--- src/rtl/idvr_sext_arb.sv ---
// Round-robin arbiter feeding one shared sign/zero-extension datapath.
// The result sits in a one-entry output register tagged with the requester index.
module idvr_sext_arb #(
  parameter int IDW = 2,
  parameter int IW  = 8,
  parameter int OW  = 16
) (
  input  logic                   CLK,
  input  logic                   RST,
  input  logic [(2**IDW)-1:0]    REQ_V,
  input  logic [(2**IDW)*IW-1:0] REQ_D,
  input  logic [(2**IDW)-1:0]    REQ_M,
  output logic [(2**IDW)-1:0]    GNT,
  output logic                   O_V,
  output logic [OW-1:0]          O_D,
  output logic [IDW-1:0]         O_ID,
  input  logic                   O_RDY
);

  localparam int N = 2**IDW;
  localparam logic [N-1:0] ONE_HOT0 = N'(1);

  logic [IDW-1:0] ptr;
  logic [IDW-1:0] win;
  logic [IDW-1:0] idx;
  logic           found;
  logic           free;
  logic           acc;
  logic [IW-1:0]  win_d;
  logic           win_m;
  logic [OW-1:0]  ext_d;

  // Scan from the pointer upward; IDW-bit addition wraps naturally.
  always_comb begin
    win   = '0;
    idx   = '0;
    found = 1'b0;
    for (int k = 0; k < N; k++) begin
      idx = ptr + IDW'(k);
      if (!found && REQ_V[idx]) begin
        found = 1'b1;
        win   = idx;
      end
    end
  end

  assign free  = !O_V || O_RDY;
  assign acc   = free && found && !RST;
  assign GNT   = acc ? (ONE_HOT0 << win) : '0;
  assign win_d = REQ_D[int'(win)*IW +: IW];
  assign win_m = REQ_M[win];

  generate
    if (OW > IW) begin : g_ext
      assign ext_d = {{(OW-IW){win_m & win_d[IW-1]}}, win_d};
    end else begin : g_pass
      assign ext_d = win_d;
    end
  endgenerate

  always_ff @(posedge CLK) begin
    if (RST) begin
      O_V  <= 1'b0;
      O_D  <= '0;
      O_ID <= '0;
      ptr  <= '0;
    end else if (acc) begin
      O_V  <= 1'b1;
      O_D  <= ext_d;
      O_ID <= win;
      ptr  <= win + IDW'(1);
    end else if (O_RDY) begin
      O_V  <= 1'b0;
    end
  end

endmodule

--- config.mk ---
export PLATFORM = ihp-sg13g2
export DESIGN_NAME = idvr_sext_arb
export DESIGN_NICKNAME = d
export VERILOG_FILES = /design/src/rtl/idvr_sext_arb.sv
export SDC_FILE = /design/constraint.sdc
export NUM_CORES = 1
export LEC_CHECK = 0
export ABC_AREA = 1
export BUFFER_PORTS_ARGS = -buffer_cell sg13g2_buf_4
export CAP_MARGIN = 10
export CELL_PAD_IN_SITES_DETAIL_PLACEMENT = 1
export CELL_PAD_IN_SITES_GLOBAL_PLACEMENT = 2
export CORE_MARGIN = 20
export CORE_UTILIZATION = 23
export DETAILED_ROUTE_END_ITERATION = 6
export PLACE_DENSITY = 0.74
export SETUP_SLACK_MARGIN = 0.4
export SLEW_MARGIN = 20
export SYNTH_ARGS = -nofsm -noshare
export SYNTH_HDL_FRONTEND = slang
export SYNTH_SLANG_ARGS = --single-unit
--- constraint.sdc ---
create_clock -name CLK -period 1.85 [get_ports CLK]
set_input_delay 0.555 -clock CLK [delete_from_list [all_inputs] [get_ports CLK]]
set_output_delay 0.555 -clock CLK [all_outputs]
set_load 0.01 [all_outputs]
--- ihp-sg13g2_excerpts/config.mk ---
# From ihp-sg13g2/config.mk (excerpt)
# A value set with ?= is a default, which the design's own settings replace.
export DONT_USE_CELLS += \
sg13g2_lgcp_1 \
sg13g2_sighold \
sg13g2_slgcp_1 \
sg13g2_dfrbp_2
export IO_PLACER_V ?= Metal2
export IO_PLACER_H ?= Metal3
export MIN_ROUTING_LAYER    ?= Metal2
export MAX_ROUTING_LAYER    ?= Metal5
--- ihp-sg13g2_excerpts/tech.lef ---
# From ihp-sg13g2/lef/sg13g2_tech.lef (excerpt)
LAYER Metal1
  TYPE ROUTING ;
  DIRECTION HORIZONTAL ;
  PITCH 0.42 ;
  WIDTH 0.16 ;
END Metal1
LAYER Metal2
  TYPE ROUTING ;
  DIRECTION VERTICAL ;
  PITCH 0.48 ;
  WIDTH 0.20 ;
END Metal2
LAYER Metal3
  TYPE ROUTING ;
  DIRECTION HORIZONTAL ;
  PITCH 0.42 ;
  WIDTH 0.20 ;
END Metal3
LAYER Metal4
  TYPE ROUTING ;
  DIRECTION VERTICAL ;
  PITCH 0.48 ;
  WIDTH 0.20 ;
END Metal4
LAYER Metal5
  TYPE ROUTING ;
  DIRECTION HORIZONTAL ;
  PITCH 0.42 ;
  WIDTH 0.20 ;
END Metal5
# From ihp-sg13g2/lef/sg13g2_stdcell.lef (excerpt)
SITE CoreSite
  CLASS CORE ;
  SIZE 0.48 BY 3.78 ;
END CoreSite
--- ihp-sg13g2_excerpts/setRC.tcl ---
# From ihp-sg13g2/setRC.tcl (excerpt)
# kohm/um and pF/um, for estimates until the routed wires are extracted.
set_layer_rc -layer Metal2 -resistance 2.53519E-03 -capacitance 1.69121E-04
set_layer_rc -layer Metal3 -resistance 1.54329E-03 -capacitance 1.82832E-04
set_layer_rc -layer Metal4 -resistance 6.31424E-04 -capacitance 1.66454E-04
set_layer_rc -layer Metal5 -resistance 6.84051E-04 -capacitance 8.57431E-05
set_wire_rc -signal -resistance 2.07259E-03 -capacitance 1.73072E-04
set_wire_rc -clock -resistance 2.48603E-03 -capacitance 1.44812E-04
--- ihp-sg13g2_excerpts/cells.lib ---
/* An excerpt, not the whole library; the values are those that the flow read. Cells: for some kinds
   of gate, the type with the most total area after synthesis (run 1). It also covers part of the
   worst setup path after synthesis (run 1). Some of that path's arcs have their delay table, with
   only the index points near the path's slews and loads. The other tables are samples, cut to their
   first index points. Everything else is left out. */
/* ihp-sg13g2/lib/sg13g2_stdcell_typ_1p20V_25C.lib */
library (sg13g2_stdcell_typ_1p20V_25C) {
  delay_model : table_lookup;
  capacitive_load_unit (1,pf);
  leakage_power_unit : "1pW";
  time_unit : "1ns";
  voltage_unit : "1V";
  input_threshold_pct_fall : 50;
  input_threshold_pct_rise : 50;
  nom_temperature : 25;
  nom_voltage : 1.2;
  output_threshold_pct_fall : 50;
  output_threshold_pct_rise : 50;
  slew_lower_threshold_pct_fall : 20;
  slew_lower_threshold_pct_rise : 20;
  slew_upper_threshold_pct_fall : 80;
  slew_upper_threshold_pct_rise : 80;
  operating_conditions (sg13g2_stdcell_typ_1p20V_25C) {
    process : 1;
    temperature : 25;
    voltage : 1.2;
  }
  lu_table_template (TIMING_DELAY_7x7ds1) {
    variable_1 : input_net_transition;
    variable_2 : total_output_net_capacitance;
  }
  power_lut_template (passive_POWER_7x1ds1) {
    variable_1 : input_transition_time;
  }
  cell (sg13g2_a21oi_1) {
    area : 9.072;
    cell_leakage_power : 114.477;
    pin (Y) {
      direction : "output";
      function : "!((A1*A2)+B1)";
    }
    pin (A1) {
      direction : "input";
      capacitance : 0.00301392;
    }
    pin (A2) {
      direction : "input";
      capacitance : 0.00304949;
    }
    pin (B1) {
      direction : "input";
      capacitance : 0.00287829;
    }
  }
  cell (sg13g2_buf_8) {
    area : 23.5872;
    pin (X) {
      direction : "output";
      function : "A";
      timing () {
        related_pin : "A";
        timing_sense : positive_unate;
        timing_type : combinational;
        cell_fall (TIMING_DELAY_7x7ds1) {
          index_1 ("0.0186, 0.0966, 0.174");
          index_2 ("0.001, 0.1872");
          values ( \
            "0.0630408, 0.128584", \
            "0.100198, 0.166951", \
            "0.124937, 0.193854" \
          );
        }
      }
    }
    pin (A) {
      direction : "input";
      capacitance : 0.00856578;
    }
  }
  cell (sg13g2_dfrbpq_1) {
    area : 48.9888;
    cell_leakage_power : 510.516;
    pin (Q) {
      direction : "output";
      function : "IQ";
    }
    pin (CLK) {
      direction : "input";
      capacitance : 0.00276968;
      internal_power () {
        rise_power (passive_POWER_7x1ds1) {
          index_1 ("0.0186, 0.0966, 0.174");
          values ( \
            "0.0110468, 0.0106605, 0.0106869" \
          );
        }
      }
    }
    pin (D) {
      direction : "input";
      capacitance : 0.00141962;
    }
    pin (RESET_B) {
      direction : "input";
      capacitance : 0.00508666;
    }
    ff (IQ,IQN) {
      clear : "RESET_B'";
      clocked_on : "CLK";
      next_state : "D";
    }
  }
  cell (sg13g2_inv_1) {
    area : 5.4432;
    pin (Y) {
      direction : "output";
      function : "!(A)";
      timing () {
        related_pin : "A";
        timing_sense : negative_unate;
        timing_type : combinational;
        cell_rise (TIMING_DELAY_7x7ds1) {
          index_1 ("0.0186, 0.0966");
          index_2 ("0.001, 0.0234, 0.039");
          values ( \
            "0.0205647, 0.0848969, 0.128137", \
            "0.0398334, 0.127379, 0.172342" \
          );
        }
      }
    }
    pin (A) {
      direction : "input";
      capacitance : 0.00286745;
    }
  }
  cell (sg13g2_nand2_1) {
    area : 7.2576;
    cell_leakage_power : 81.2456;
    pin (Y) {
      direction : "output";
      function : "!(A*B)";
    }
    pin (A) {
      direction : "input";
      capacitance : 0.00288593;
    }
    pin (B) {
      direction : "input";
      capacitance : 0.00297812;
    }
  }
  cell (sg13g2_nand3_1) {
    area : 9.072;
    pin (Y) {
      direction : "output";
      function : "!(A*B*C)";
      timing () {
        related_pin : "A";
        timing_sense : negative_unate;
        timing_type : combinational;
        cell_fall (TIMING_DELAY_7x7ds1) {
          index_1 ("0.0186, 0.0966, 0.174");
          index_2 ("0.001, 0.0234");
          values ( \
            "0.0439296, 0.180243", \
            "0.0694206, 0.217081", \
            "0.0856332, 0.252329" \
          );
        }
      }
    }
    pin (A) {
      direction : "input";
      capacitance : 0.00287977;
    }
    pin (B) {
      direction : "input";
      capacitance : 0.00300949;
    }
    pin (C) {
      direction : "input";
      capacitance : 0.00297917;
    }
  }
  cell (sg13g2_nor2_1) {
    area : 7.2576;
    cell_leakage_power : 82.9235;
    pin (Y) {
      direction : "output";
      function : "!(A+B)";
      timing () {
        related_pin : "B";
        timing_sense : negative_unate;
        timing_type : combinational;
        cell_rise (TIMING_DELAY_7x7ds1) {
          index_1 ("0.0186, 0.0966");
          index_2 ("0.001, 0.0234");
          values ( \
            "0.0354437, 0.167884", \
            "0.0583183, 0.203188" \
          );
        }
      }
    }
    pin (A) {
      direction : "input";
      capacitance : 0.00304068;
    }
    pin (B) {
      direction : "input";
      capacitance : 0.00291906;
    }
  }
}
# The excerpt's cells in the synthesized netlist (run 1)

Cells by type:

| cell type        | number | area (um^2) |
|---|---|---|
| dfrbpq_1         | 14     | 685.8 |
| nand2_1          | 60     | 435.5 |
| nand3_1          | 15     | 136.1 |
| nor2_1           | 14     | 101.6 |
| a21oi_1          | 11     | 99.8 |
| inv_1            | 8      | 43.5 |
| buf_8            | 1      | 23.6 |
| other types (17) | 55     | 574.9 |
| all cells        | 178    | 2100.8 |

# Slew, load and delay along the worst setup path after synthesis (run 1)

No wires, ideal clock.

Path kind: in2out
Arrival at the input port: 0.5550 ns

Arc by arc:

| cell type | arc  | transitions | input slew (ns) | load capacitance (pF) | arc delay (ns) | arrival at the output (ns) |
|---|---|---|---|---|---|---|
| nand2_1   | B->Y | rise->fall  | 0.0000          | 0.0057                | 0.0480         | 0.6030 |
| nand2_1   | B->Y | fall->rise  | 0.0706          | 0.0061                | 0.0608         | 0.6638 |
| nor2_1    | B->Y | rise->fall  | 0.0478          | 0.0059                | 0.0433         | 0.7071 |
| nand2_1   | B->Y | fall->rise  | 0.0355          | 0.0029                | 0.0378         | 0.7449 |
| nand3_1   | A->Y | rise->fall  | 0.0287          | 0.0084                | 0.0929         | 0.8378 |
| buf_8     | A->X | fall->fall  | 0.1021          | 0.0253                | 0.1107         | 0.9485 |
| inv_1     | A->Y | fall->rise  | 0.0278          | 0.0050                | 0.0349         | 0.9834 |
| buf_1     | A->X | rise->rise  | 0.0303          | 0.0319                | 0.1441         | 1.1275 |
| nand2_1   | B->Y | rise->fall  | 0.1379          | 0.0059                | 0.0923         | 1.2198 |
| nor2_1    | B->Y | fall->rise  | 0.0596          | 0.0100                | 0.1033         | 1.3231 |

Arrival: 1.3231 ns
Data required time: 1.2950 ns
Setup slack: -0.0281 ns

==> out/qor.csv, run 1 <==
stage,metric,value,unit
route,wl_metal3,3.40,mm
yosys,synth_flop_cell,dfrbpq_1,
floorplan,die_w,136,um
route,drt_first_pass_iters,4,
clocking,ctsHoldBuffers,0,
route,wl_per_cell,23.7,um
power_and_ir_drop,p_leak,306,nW
clocking,clock_latency,0.17,ns
yosys,mappedNetlistArea,2100,um2
sta,timing.clock.skew,0.00208,ns
worst_hold_path,hp-start,O_D[5]$_SDFFE_PP0P_,
yosys,ys_seq_elements,14,
global_route,grt_pass1_vias,1621,
yosys,synth_compound_area_share,11.3,%
clocking,cts_made_buffers,3,
sta,relSlewSlack,92.7,%
floorplan,num_rows,24,
yosys,syn_area_per_cell,11.8,um2
floorplan,n_tap_cell,0,
global_route,track_usage,5.34,%
clocking,clk_pin_slew,0.05,ns
place,place_congestion,0.590,
floorplan,die_height,136,um
worst_setup_path,r2r_setup_slack,0.02,ns
worst_setup_path,timing.rr.start,ptr[0]$_SDFFE_PP0P_,
sta,fmax,510,MHz
floorplan,core,8620,um2
route,drt_iter0_drc,55,
layout,multiInputGateArea,1340,um2
power_and_ir_drop,vdd_drop_max,4.16,mV
yosys,synth_xor_xnor_area_share,1.38,%
sta,post-route-period-util,106,%
place,port_buffers,65,
power_and_ir_drop,p_per_area,565,nW/um2
clocking,cts_tree,done,
sta,drv_fanout,0,
sta,finalCriticalPeriod,1.96,ns
worst_setup_path,cp-start-kind,input port,
yosys,synthMuxAreaShare,0,%
floorplan,fp.dieArea,18400,um2
clocking,clkSinkCount,14,
worst_setup_path,reg2reg_depth,21,
sta,rsz0062_at_grt,yes,
sta,finalSetupTns,-0.465,ns
worst_setup_path,crit_fanout,3,
status,outcome,"complete, but fails checks",
worst_setup_path,arrival,1.40,ns
route,route.vias.total,1412,
layout,instances_no_fill,295,
sta,worst_slew_pin_slew,0.183,ns
place,dp_cells,278,
worst_hold_path,min_to,O_D[5]$_SDFFE_PP0P_,
yosys,yosys.area_share.simple,44.7,%
layout,diodes,0,
yosys,ys_types,24,
status,violations,setup timing,
route,wl_metal4,52,um
sta,final_max_slew_viol_count,0,
route,avgViaCountPerCell,4.79,
yosys,synth_cells,178,
worst_setup_path,path_class,input port to output port,
sta,setup_violations,7,
yosys,ys_warn_count,1,
yosys,yosys.area.top_type,dfrbpq_1,
place,place_hpwl,6.03,mm
worst_setup_path,rr_endpoint,O_D[8]$_SDFFE_PP0P_,
floorplan,ios,66,
route,metal2_length,3.53,mm
layout,nNetsFinal,340,
run,maxCapViolations,0,
layout,fillers,646,
route,ant_nets,0,
layout,drive_gt1_share,46.8,%
clocking,clockRootBuffer,buf_4,
worst_hold_path,whs_path_depth,2,
global_route,grt_remaining_overflow,0,
yosys,ys_seq_area_share,32.6,%
layout,final_core_util,44.2,%
clocking,cts_max_path_buffers,2,
floorplan,start_util,24.4,%
layout,regArea,688,um2
global_route,antenna_found_initial,0,
clocking,h-tree-depth,1,
layout,synthToLayoutAreaGrowth,81.4,%
yosys,synth_comb_area_leader,simple AND/OR/NAND/NOR gates,
worst_hold_path,hold_class,register to register,
worst_setup_path,required,1.29,ns
sta,hold_viol,0,
route,drc,0,
worst_setup_path,crit_path_end_kind,output port,
sta,layout_setup_ws,-0.109,ns
yosys,synth_top_area_share,32.6,%
global_route,grt_pass1_wl,10.7,mm
route,wirelength,6.99,mm
yosys,synthTopCellsByArea,"dfrbpq_1 33%, nand2_1 21%, nand3_1 6.5%, nor2_1 4.8%, a21oi_1 4.8%",
global_route,grt_max_degree,9,
[worst max-delay path: stages]
cell,delay [ns]
buf_16,0.06
nand2_2,0.03
inv_2,0.03
nor2_2,0.07
buf_1,0.08
nand4_1,0.17
nand3_1,0.09
buf_2,0.11
nand2_2,0.06
nor2_2,0.07
buf_8,0.08
[flip-flops by register name, summed over array words and instances, names as in the netlist]
name	flops
O_D	9
O_ID	2
O_V	1
ptr	2
[how the worst max path moves through the flow]
stage             start      to  slack (ns)  cells past startpoint
4_1_cts        REQ_V[1]  GNT[2]       -0.09                     12
3_3_place_gp   REQ_V[2]  GNT[1]       -0.12                      9
2_1_floorplan  REQ_V[0]  GNT[2]         0.1                      9
6_report       REQ_V[0]  GNT[2]       -0.11                     11
3_5_place_dp   REQ_V[0]  GNT[1]       -0.14                      8
5_1_grt        REQ_V[0]  GNT[2]       -0.18                     12
[metal layers]
| layer | vias up | part of all wire (%) | track usage (%) |
|---|---|---|---|
| Metal5 | - | 0 | 0 |
| Metal2 | 597 | 51 | 12.4 |
| Metal3 | 4 | 49 | 9.32 |
| Metal4 | 0 | 0.74 | 0 |
| Metal1 | 811 | - | - |
[timing repair]
| action | 4_1_cts | 5_1_grt |
|---|---|---|
| resized for setup | 35 | 11 |
| endpoints found under the setup margin | 15 | 16 |
| pin swaps | 21 | 8 |
| setup buffers | 7 | 7 |
[layout make-up]
type | instances | area share, %
clock buffer | 3 | 1.14
inverter | 11 | 3.09
multi-input combinational | 141 | 35.1
sequential | 14 | 18.0
tie | 14 | 2.67
timing repair buffer | 112 | 40.0
[synth_stat cells (2+ instances only)]
master / instances
nor2_1: 14
nand2_2: 5
nor2_2: 5
buf_1: 9
a22oi_1: 8
inv_2: 2
nand3_1: 15
a21oi_1: 11
nand4_1: 4
inv_1: 8
o21ai_1: 4
nand2_1: 60
nor2b_1: 6
dfrbpq_1: 14
nand2b_1: 4
[layout by cell type, fill, tap and decap left out, drive strengths merged]
cell type / instances
buf: 115
nand2: 65
nor2: 19
nand3: 15
tiehi: 14
dfrbpq: 14
a21oi: 12
inv: 11
a22oi: 8
nor2b: 7
nand2b: 4
nand4: 4
o21ai: 4
xnor2: 1
xor2: 1
nor3: 1
[stage by stage]
stage	hold WS [ns]	setup slack, ns	instance area [um2]	power, mW
2_1_floorplan	0.303	0.0966	2310	1.27
3_3_place_gp	0.296	-0.123	3360	1.79
3_5_place_dp	0.299	-0.137	3360	1.80
4_1_cts	0.315	-0.0904	3710	2.07
5_1_grt	0.329	-0.180	3810	2.34
6_report	0.307	-0.109	3810	2.15
[logic make-up after synthesis]
family	count (synthesis)
and+or+nand+nor	115
AOI/OAI and AO/OA	24
buffers and inverters	22
DFF	14
xor gates and xnor gates	2
other	1
[power breakdown]
| group | switching [mW] | internal (mW) | total, mW |
|---|---|---|---|
| clock | 0.0594 | 0.0598 | 0.119 |
| combinational | 0.710 | 0.736 | 1.45 |
| sequential | 0.0473 | 0.540 | 0.587 |
(Power assumes the default switching activity.)
==> run 2, diff against run 1 <==
- CORE_ASPECT_RATIO: default -> 1.5
- PLACE_DENSITY: 0.74 -> default
- PLACE_DENSITY_LB_ADDON: default -> 0.08
==> out/qor.csv, run 2 (synthesis gave the netlist of run 1 again) <==
stage,metric,value,unit
sta,setup_violations,14,
clocking,clockRootBuffer,buf_4,
worst_setup_path,cp-start-kind,input port,
layout,reg_top3,"O_D x9, O_ID x2, ptr x2",
power_and_ir_drop,vdd_drop_max,8.96,mV
clocking,clkSinkCount,14,
worst_hold_path,hold_class,register to register,
power_and_ir_drop,p_clk_share,5.4,%
floorplan,die_height,157,um
power_and_ir_drop,p_seq_share,26.6,%
clocking,ctsHoldBuffers,0,
sta,rsz0062_at_grt,yes,
floorplan,ios,66,
worst_setup_path,cp_slowest_stage_delay,0.17,ns
global_route,grt_remaining_overflow,0,
power_and_ir_drop,p_leak,310,nW
global_route,grt_pass1_wl,11.0,mm
sta,hold_viol,0,
layout,top_register,O_D,
sta,holdWs,0.305,ns
route,avgViaCountPerCell,4.62,
clocking,h-tree-depth,1,
worst_setup_path,crit_path_end_kind,register,
sta,fmax,500,MHz
sta,worst_slew_pin_slew,0.172,ns
layout,stdcell_area,3910,um2
worst_setup_path,arrival,2.06,ns
global_route,track_usage,5.47,%
route,wl_per_cell,23.9,um
floorplan,n_tap_cell,0,
route,drt_first_pass_iters,4,
layout,layout_common_cells,"62 x buf_4, 49 x buf_1, 38 x nand2_1, 27 x nand2_2",
worst_setup_path,required,1.91,ns
floorplan,num_rows,30,
clocking,clock_latency,0.17,ns
place,place_hpwl,6.14,mm
worst_setup_path,path_class,input port to register,
route,route.vias.total,1428,
power_and_ir_drop,switching_share,39.1,%
run,maxCapViolations,0,
route,drt_iter0_drc,63,
power_and_ir_drop,p_total,2.20,mW
sta,finalCriticalPeriod,2.00,ns
worst_setup_path,crit_fanout,7,
layout,drive_gt1_share,45.0,%
power_and_ir_drop,p_per_area,563,nW/um2
global_route,antenna_found_initial,0,
global_route,grt_pass1_vias,1507,
power_and_ir_drop,p_switching,0.859,mW
floorplan,die_w,118,um
place,place_congestion,0.569,
worst_setup_path,r2r_setup_slack,-0.11,ns
worst_setup_path,path_buf_inv,11,
sta,relSlewSlack,93.1,%
sta,layout_setup_ws,-0.150,ns
clocking,cts_tree,done,
route,drc,0,
layout,final_common_cell,buf_4,
worst_setup_path,path_cells,buf_16 -> inv_8 -> nand2_2 -> nand2_2 -> nor2_2 -> o21ai_1 -> nand3_1 -> buf_2 -> nand2_2 -> buf_1 -> buf_1 -> buf_1 -> buf_1 -> buf_1 -> buf_2 -> inv_4 -> buf_1 -> a22oi_1 -> nand3_1 -> nor2b_1,
clocking,clk_pin_slew,0.05,ns
sta,post-route-period-util,108,%
worst_setup_path,crit_family,buffers and inverters,
sta,drv_fanout,0,
status,violations,setup timing,
sta,finalSetupTns,-1.53,ns
place,pre_cts_slack,-0.149,ns
route,ant_nets,0,
worst_setup_path,crit_top_cell,buf_1,
layout,nNetsFinal,354,
floorplan,start_util,23.8,%
route,wirelength,7.40,mm
global_route,grt_max_degree,9,
clocking,cts_made_buffers,3,
place,port_buffers,65,
layout,largest_reg_flops,9,
layout,regArea,688,um2
floorplan,core,8820,um2
sta,final_max_slew_viol_count,0,
layout,diodes,0,
power_and_ir_drop,combPwrFrac,67.9,%
clocking,cts_max_path_buffers,2,
floorplan,fp.dieArea,18500,um2
power_and_ir_drop,intPower,1.34,mW
place,dpl_cell_area,3430,um2
worst_setup_path,cpMaxStageDelayCell,nand3_1,
status,outcome,"complete, but fails checks",
sta,timing.clock.skew,0.00138,ns
layout,synthToLayoutAreaGrowth,85.9,%
layout,multiInputGateArea,1350,um2
layout,fillers,670,
run 2: path summary, 6_finish.rpt:
path / depth (start not counted) / startpoint / to
setup / recovery: 20 / REQ_V[2] / O_D[2]$_SDFFE_PP0P_
hold / removal: 2 / O_D[6]$_SDFFE_PP0P_ / O_D[6]$_SDFFE_PP0P_
setup reg to reg: 18 / ptr[0]$_SDFFE_PP0P_ / O_D[2]$_SDFFE_PP0P_
hold reg to reg: 2 / O_D[6]$_SDFFE_PP0P_ / O_D[6]$_SDFFE_PP0P_
run 2: cell type report:
| cell class | instances | area share [%] |
|---|---|---|
| clock buffer | 3 | 1.11 |
| tie | 14 | 2.60 |
| inverter | 11 | 2.93 |
| sequential | 14 | 17.6 |
| timing repair buffer | 126 | 41.2 |
| multi-input combinational | 141 | 34.6 |
run 2: per-stage QoR:
step | instances | util, %
floorplan | 191 | -
global placement | 283 | 38.9
detailed placement | 283 | 38.9
CTS | 304 | 43.4
global route | 309 | 44.3
finish | 309 | 44.3
run 2: power groups by stage:
| stage | logic [mW] | registers (mW) | clock network, mW |
|---|---|---|---|
| floorplan | 0.667 | 0.599 | 0 |
| global placement | 1.28 | 0.590 | 0 |
| detailed placement | 1.28 | 0.590 | 0 |
| CTS | 1.44 | 0.586 | 0.126 |
| global route | 1.64 | 0.592 | 0.132 |
| finish | 1.49 | 0.586 | 0.120 |
run 2: what timing repair did:
item / in CTS / in global routing
pin swaps: 21 / 14
resized for setup: 32 / 10
setup buffers: 18 / 5
endpoints found under the setup margin: 15 / 17
cloned: 0 / 0
run 2: metal layers:
metal	track usage, %	up-vias	routed length, um
Metal5	0	-	0
Metal4	0	0	23
Metal3	6.63	4	2360
Metal1	-	838	-
Metal2	16.7	586	5010
run 2: tightest hold or removal path, stage by stage, from the launching register on:
cell and delay (ns):
dfrbpq_1 0.18, nand3_1 0.04, nand2_1 0.05
==> run 3, diff against run 2 <==
- CORE_ASPECT_RATIO: 1.5 -> 1.25
==> out/qor.csv, run 3 (synthesis gave the netlist of run 1 again) <==
stage,metric,value,unit
worst_setup_path,path_cells,buf_16 -> inv_8 -> nand2_2 -> nand2_2 -> nor2b_2 -> buf_1 -> nor2_2 -> nand2_2 -> nand3_1 -> nand2_2 -> buf_2 -> nor2_2 -> buf_8,
clocking,clkSinkCount,14,
route,wl_metal4,17,um
worst_setup_path,cpMaxStageDelayCell,buf_2,
place,port_buffers,65,
sta,layout_setup_ws,-0.0982,ns
clocking,ctsHoldBuffers,0,
layout,diodes,0,
clocking,clockRootBuffer,buf_4,
power_and_ir_drop,intPower,1.38,mW
route,drt_first_pass_iters,4,
worst_setup_path,crit_fanout,5,
global_route,grt_pass1_vias,1592,
sta,post-route-period-util,105,%
sta,timing.clock.skew,0.000999,ns
worst_setup_path,cp_slowest_stage_delay,0.11,ns
worst_setup_path,required,1.29,ns
route,avgViaCountPerCell,4.68,
global_route,grt_max_degree,9,
run,maxCapViolations,0,
floorplan,start_util,24.2,%
layout,nNetsFinal,353,
status,violations,setup timing,
clocking,clk_pin_slew,0.05,ns
worst_setup_path,cp-start-kind,input port,
status,outcome,"complete, but fails checks",
layout,regArea,688,um2
layout,top_register,O_D,
worst_setup_path,path_class,input port to output port,
layout,fillers,657,
power_and_ir_drop,vdd_drop_max,5.10,mV
place,dp_cells,281,
route,wl_per_cell,23.1,um
clocking,cts_tree,done,
route,wl_metal3,2.69,mm
global_route,grt_pass1_wl,11.0,mm
worst_setup_path,crit_top_cell,nand2_2,
global_route,antenna_found_initial,0,
sta,worst_slew_pin_slew,0.218,ns
sta,finalCriticalPeriod,1.95,ns
floorplan,num_rows,27,
power_and_ir_drop,combPwrFrac,68.6,%
sta,setup_violations,6,
layout,drive_gt1_share,47.7,%
route,ant_nets,0,
layout,multiInputGateArea,1380,um2
clocking,h-tree-depth,1,
clocking,cts_max_path_buffers,2,
layout,synthToLayoutAreaGrowth,88.3,%
route,metal2_length,4.41,mm
worst_setup_path,crit_path_end_kind,output port,
layout,final_common_cell,buf_4,
route,drc,0,
layout,instances_no_fill,308,
layout,layout_common_cells,"64 x buf_4, 46 x buf_1, 36 x nand2_1, 29 x nand2_2, 17 x nor2_2",
floorplan,ios,66,
sta,drv_fanout,0,
route,drt_iter0_drc,34,
power_and_ir_drop,p_leak,298,nW
global_route,grt_remaining_overflow,0,
sta,final_max_slew_viol_count,0,
layout,stdcell_area,3960,um2
place,place_hpwl,5.89,mm
floorplan,die_w,125,um
clocking,clock_latency,0.18,ns
worst_setup_path,arrival,1.39,ns
power_and_ir_drop,p_switching,0.864,mW
sta,relSlewSlack,91.3,%
sta,hold_viol,0,
layout,largest_reg_flops,9,
power_and_ir_drop,switching_share,38.6,%
global_route,track_usage,5.38,%
floorplan,n_tap_cell,0,
layout,reg_top3,"O_D x9, O_ID x2, ptr x2",
floorplan,core,8670,um2
floorplan,die_height,147,um
clocking,cts_made_buffers,3,
floorplan,fp.dieArea,18400,um2
power_and_ir_drop,p_clk_share,5.5,%
route,route.vias.total,1442,
worst_hold_path,hold_class,register to register,
power_and_ir_drop,p_seq_share,25.9,%
route,wirelength,7.12,mm
place,place_congestion,0.585,
place,dpl_cell_area,3400,um2
sta,fmax,513,MHz
sta,rsz0062_at_grt,yes,
power_and_ir_drop,p_per_area,566,nW/um2
## run 3: cell count changes in the layout (fill, tap and decap cells not counted), sizes merged
cell and delta:
buf -1
## run 3: final cells by class
class,instances,area share (%)
Timing Repair Buffer,125,41.5
Multi-Input combinational cell,141,34.8
Sequential cell,14,17.4
Inverter,11,2.61
Tie cell,14,2.57
Clock buffer,3,1.10
## run 3: stage by stage
| stage | util (%) | setup TNS, ns | worst slack (ns) | power (mW) | hold WS, ns |
|---|---|---|---|---|---|
| floorplan | - | 0 | 0.0966 | 1.27 | 0.303 |
| global placement | 39.3 | -0.937 | -0.134 | 1.86 | 0.299 |
| detailed placement | 39.3 | -0.801 | -0.132 | 1.86 | 0.299 |
| CTS | 44.2 | -0.287 | -0.0764 | 2.17 | 0.314 |
| global route | 45.6 | -1.32 | -0.183 | 2.43 | 0.322 |
| finish | 45.6 | -0.381 | -0.0982 | 2.24 | 0.306 |
## run 3: critical path, delay by kind of cell
family,cells,cell delay [ns]
buf+inv,5,0.35
simple gates,8,0.49
## run 3: worst paths after layout
| check | startpoint | to | slack (ns) | depth (start not counted) |
|---|---|---|---|---|
| worst max-delay path | REQ_V[2] | GNT[3] | -0.1 | 13 |
| worst min-delay path | O_D[1]$_SDFFE_PP0P_ | O_D[1]$_SDFFE_PP0P_ | 0.31 | 2 |
| worst max register to register | ptr[1]$_SDFFE_PP0P_ | O_ID[1]$_SDFFE_PP0P_ | -0.01 | 18 |
| worst min register to register | O_D[1]$_SDFFE_PP0P_ | O_D[1]$_SDFFE_PP0P_ | 0.31 | 2 |
## run 3: power by group through the flow
stage,logic (mW),registers [mW],clock network [mW]
2_1_floorplan,0.667,0.599,0
3_3_place_gp,1.27,0.586,0
3_5_place_dp,1.27,0.586,0
4_1_cts,1.46,0.582,0.127
5_1_grt,1.70,0.588,0.138
6_report,1.54,0.581,0.122
## run 3: per-layer routing
metal   vias to the layer above  global-route usage, %  part of all wire [%]
Metal5                        -                      0                     0
Metal4                        0                      0                  0.24
Metal3                        4                   7.40                    38
Metal2                      604                   15.1                    62
Metal1                      834                      -                     -
## run 3: timing repair
action | CTS | global route
pin swaps | 31 | 15
endpoints found under the setup margin | 15 | 18
gates resized for setup | 35 | 18
setup buffers | 21 | 3
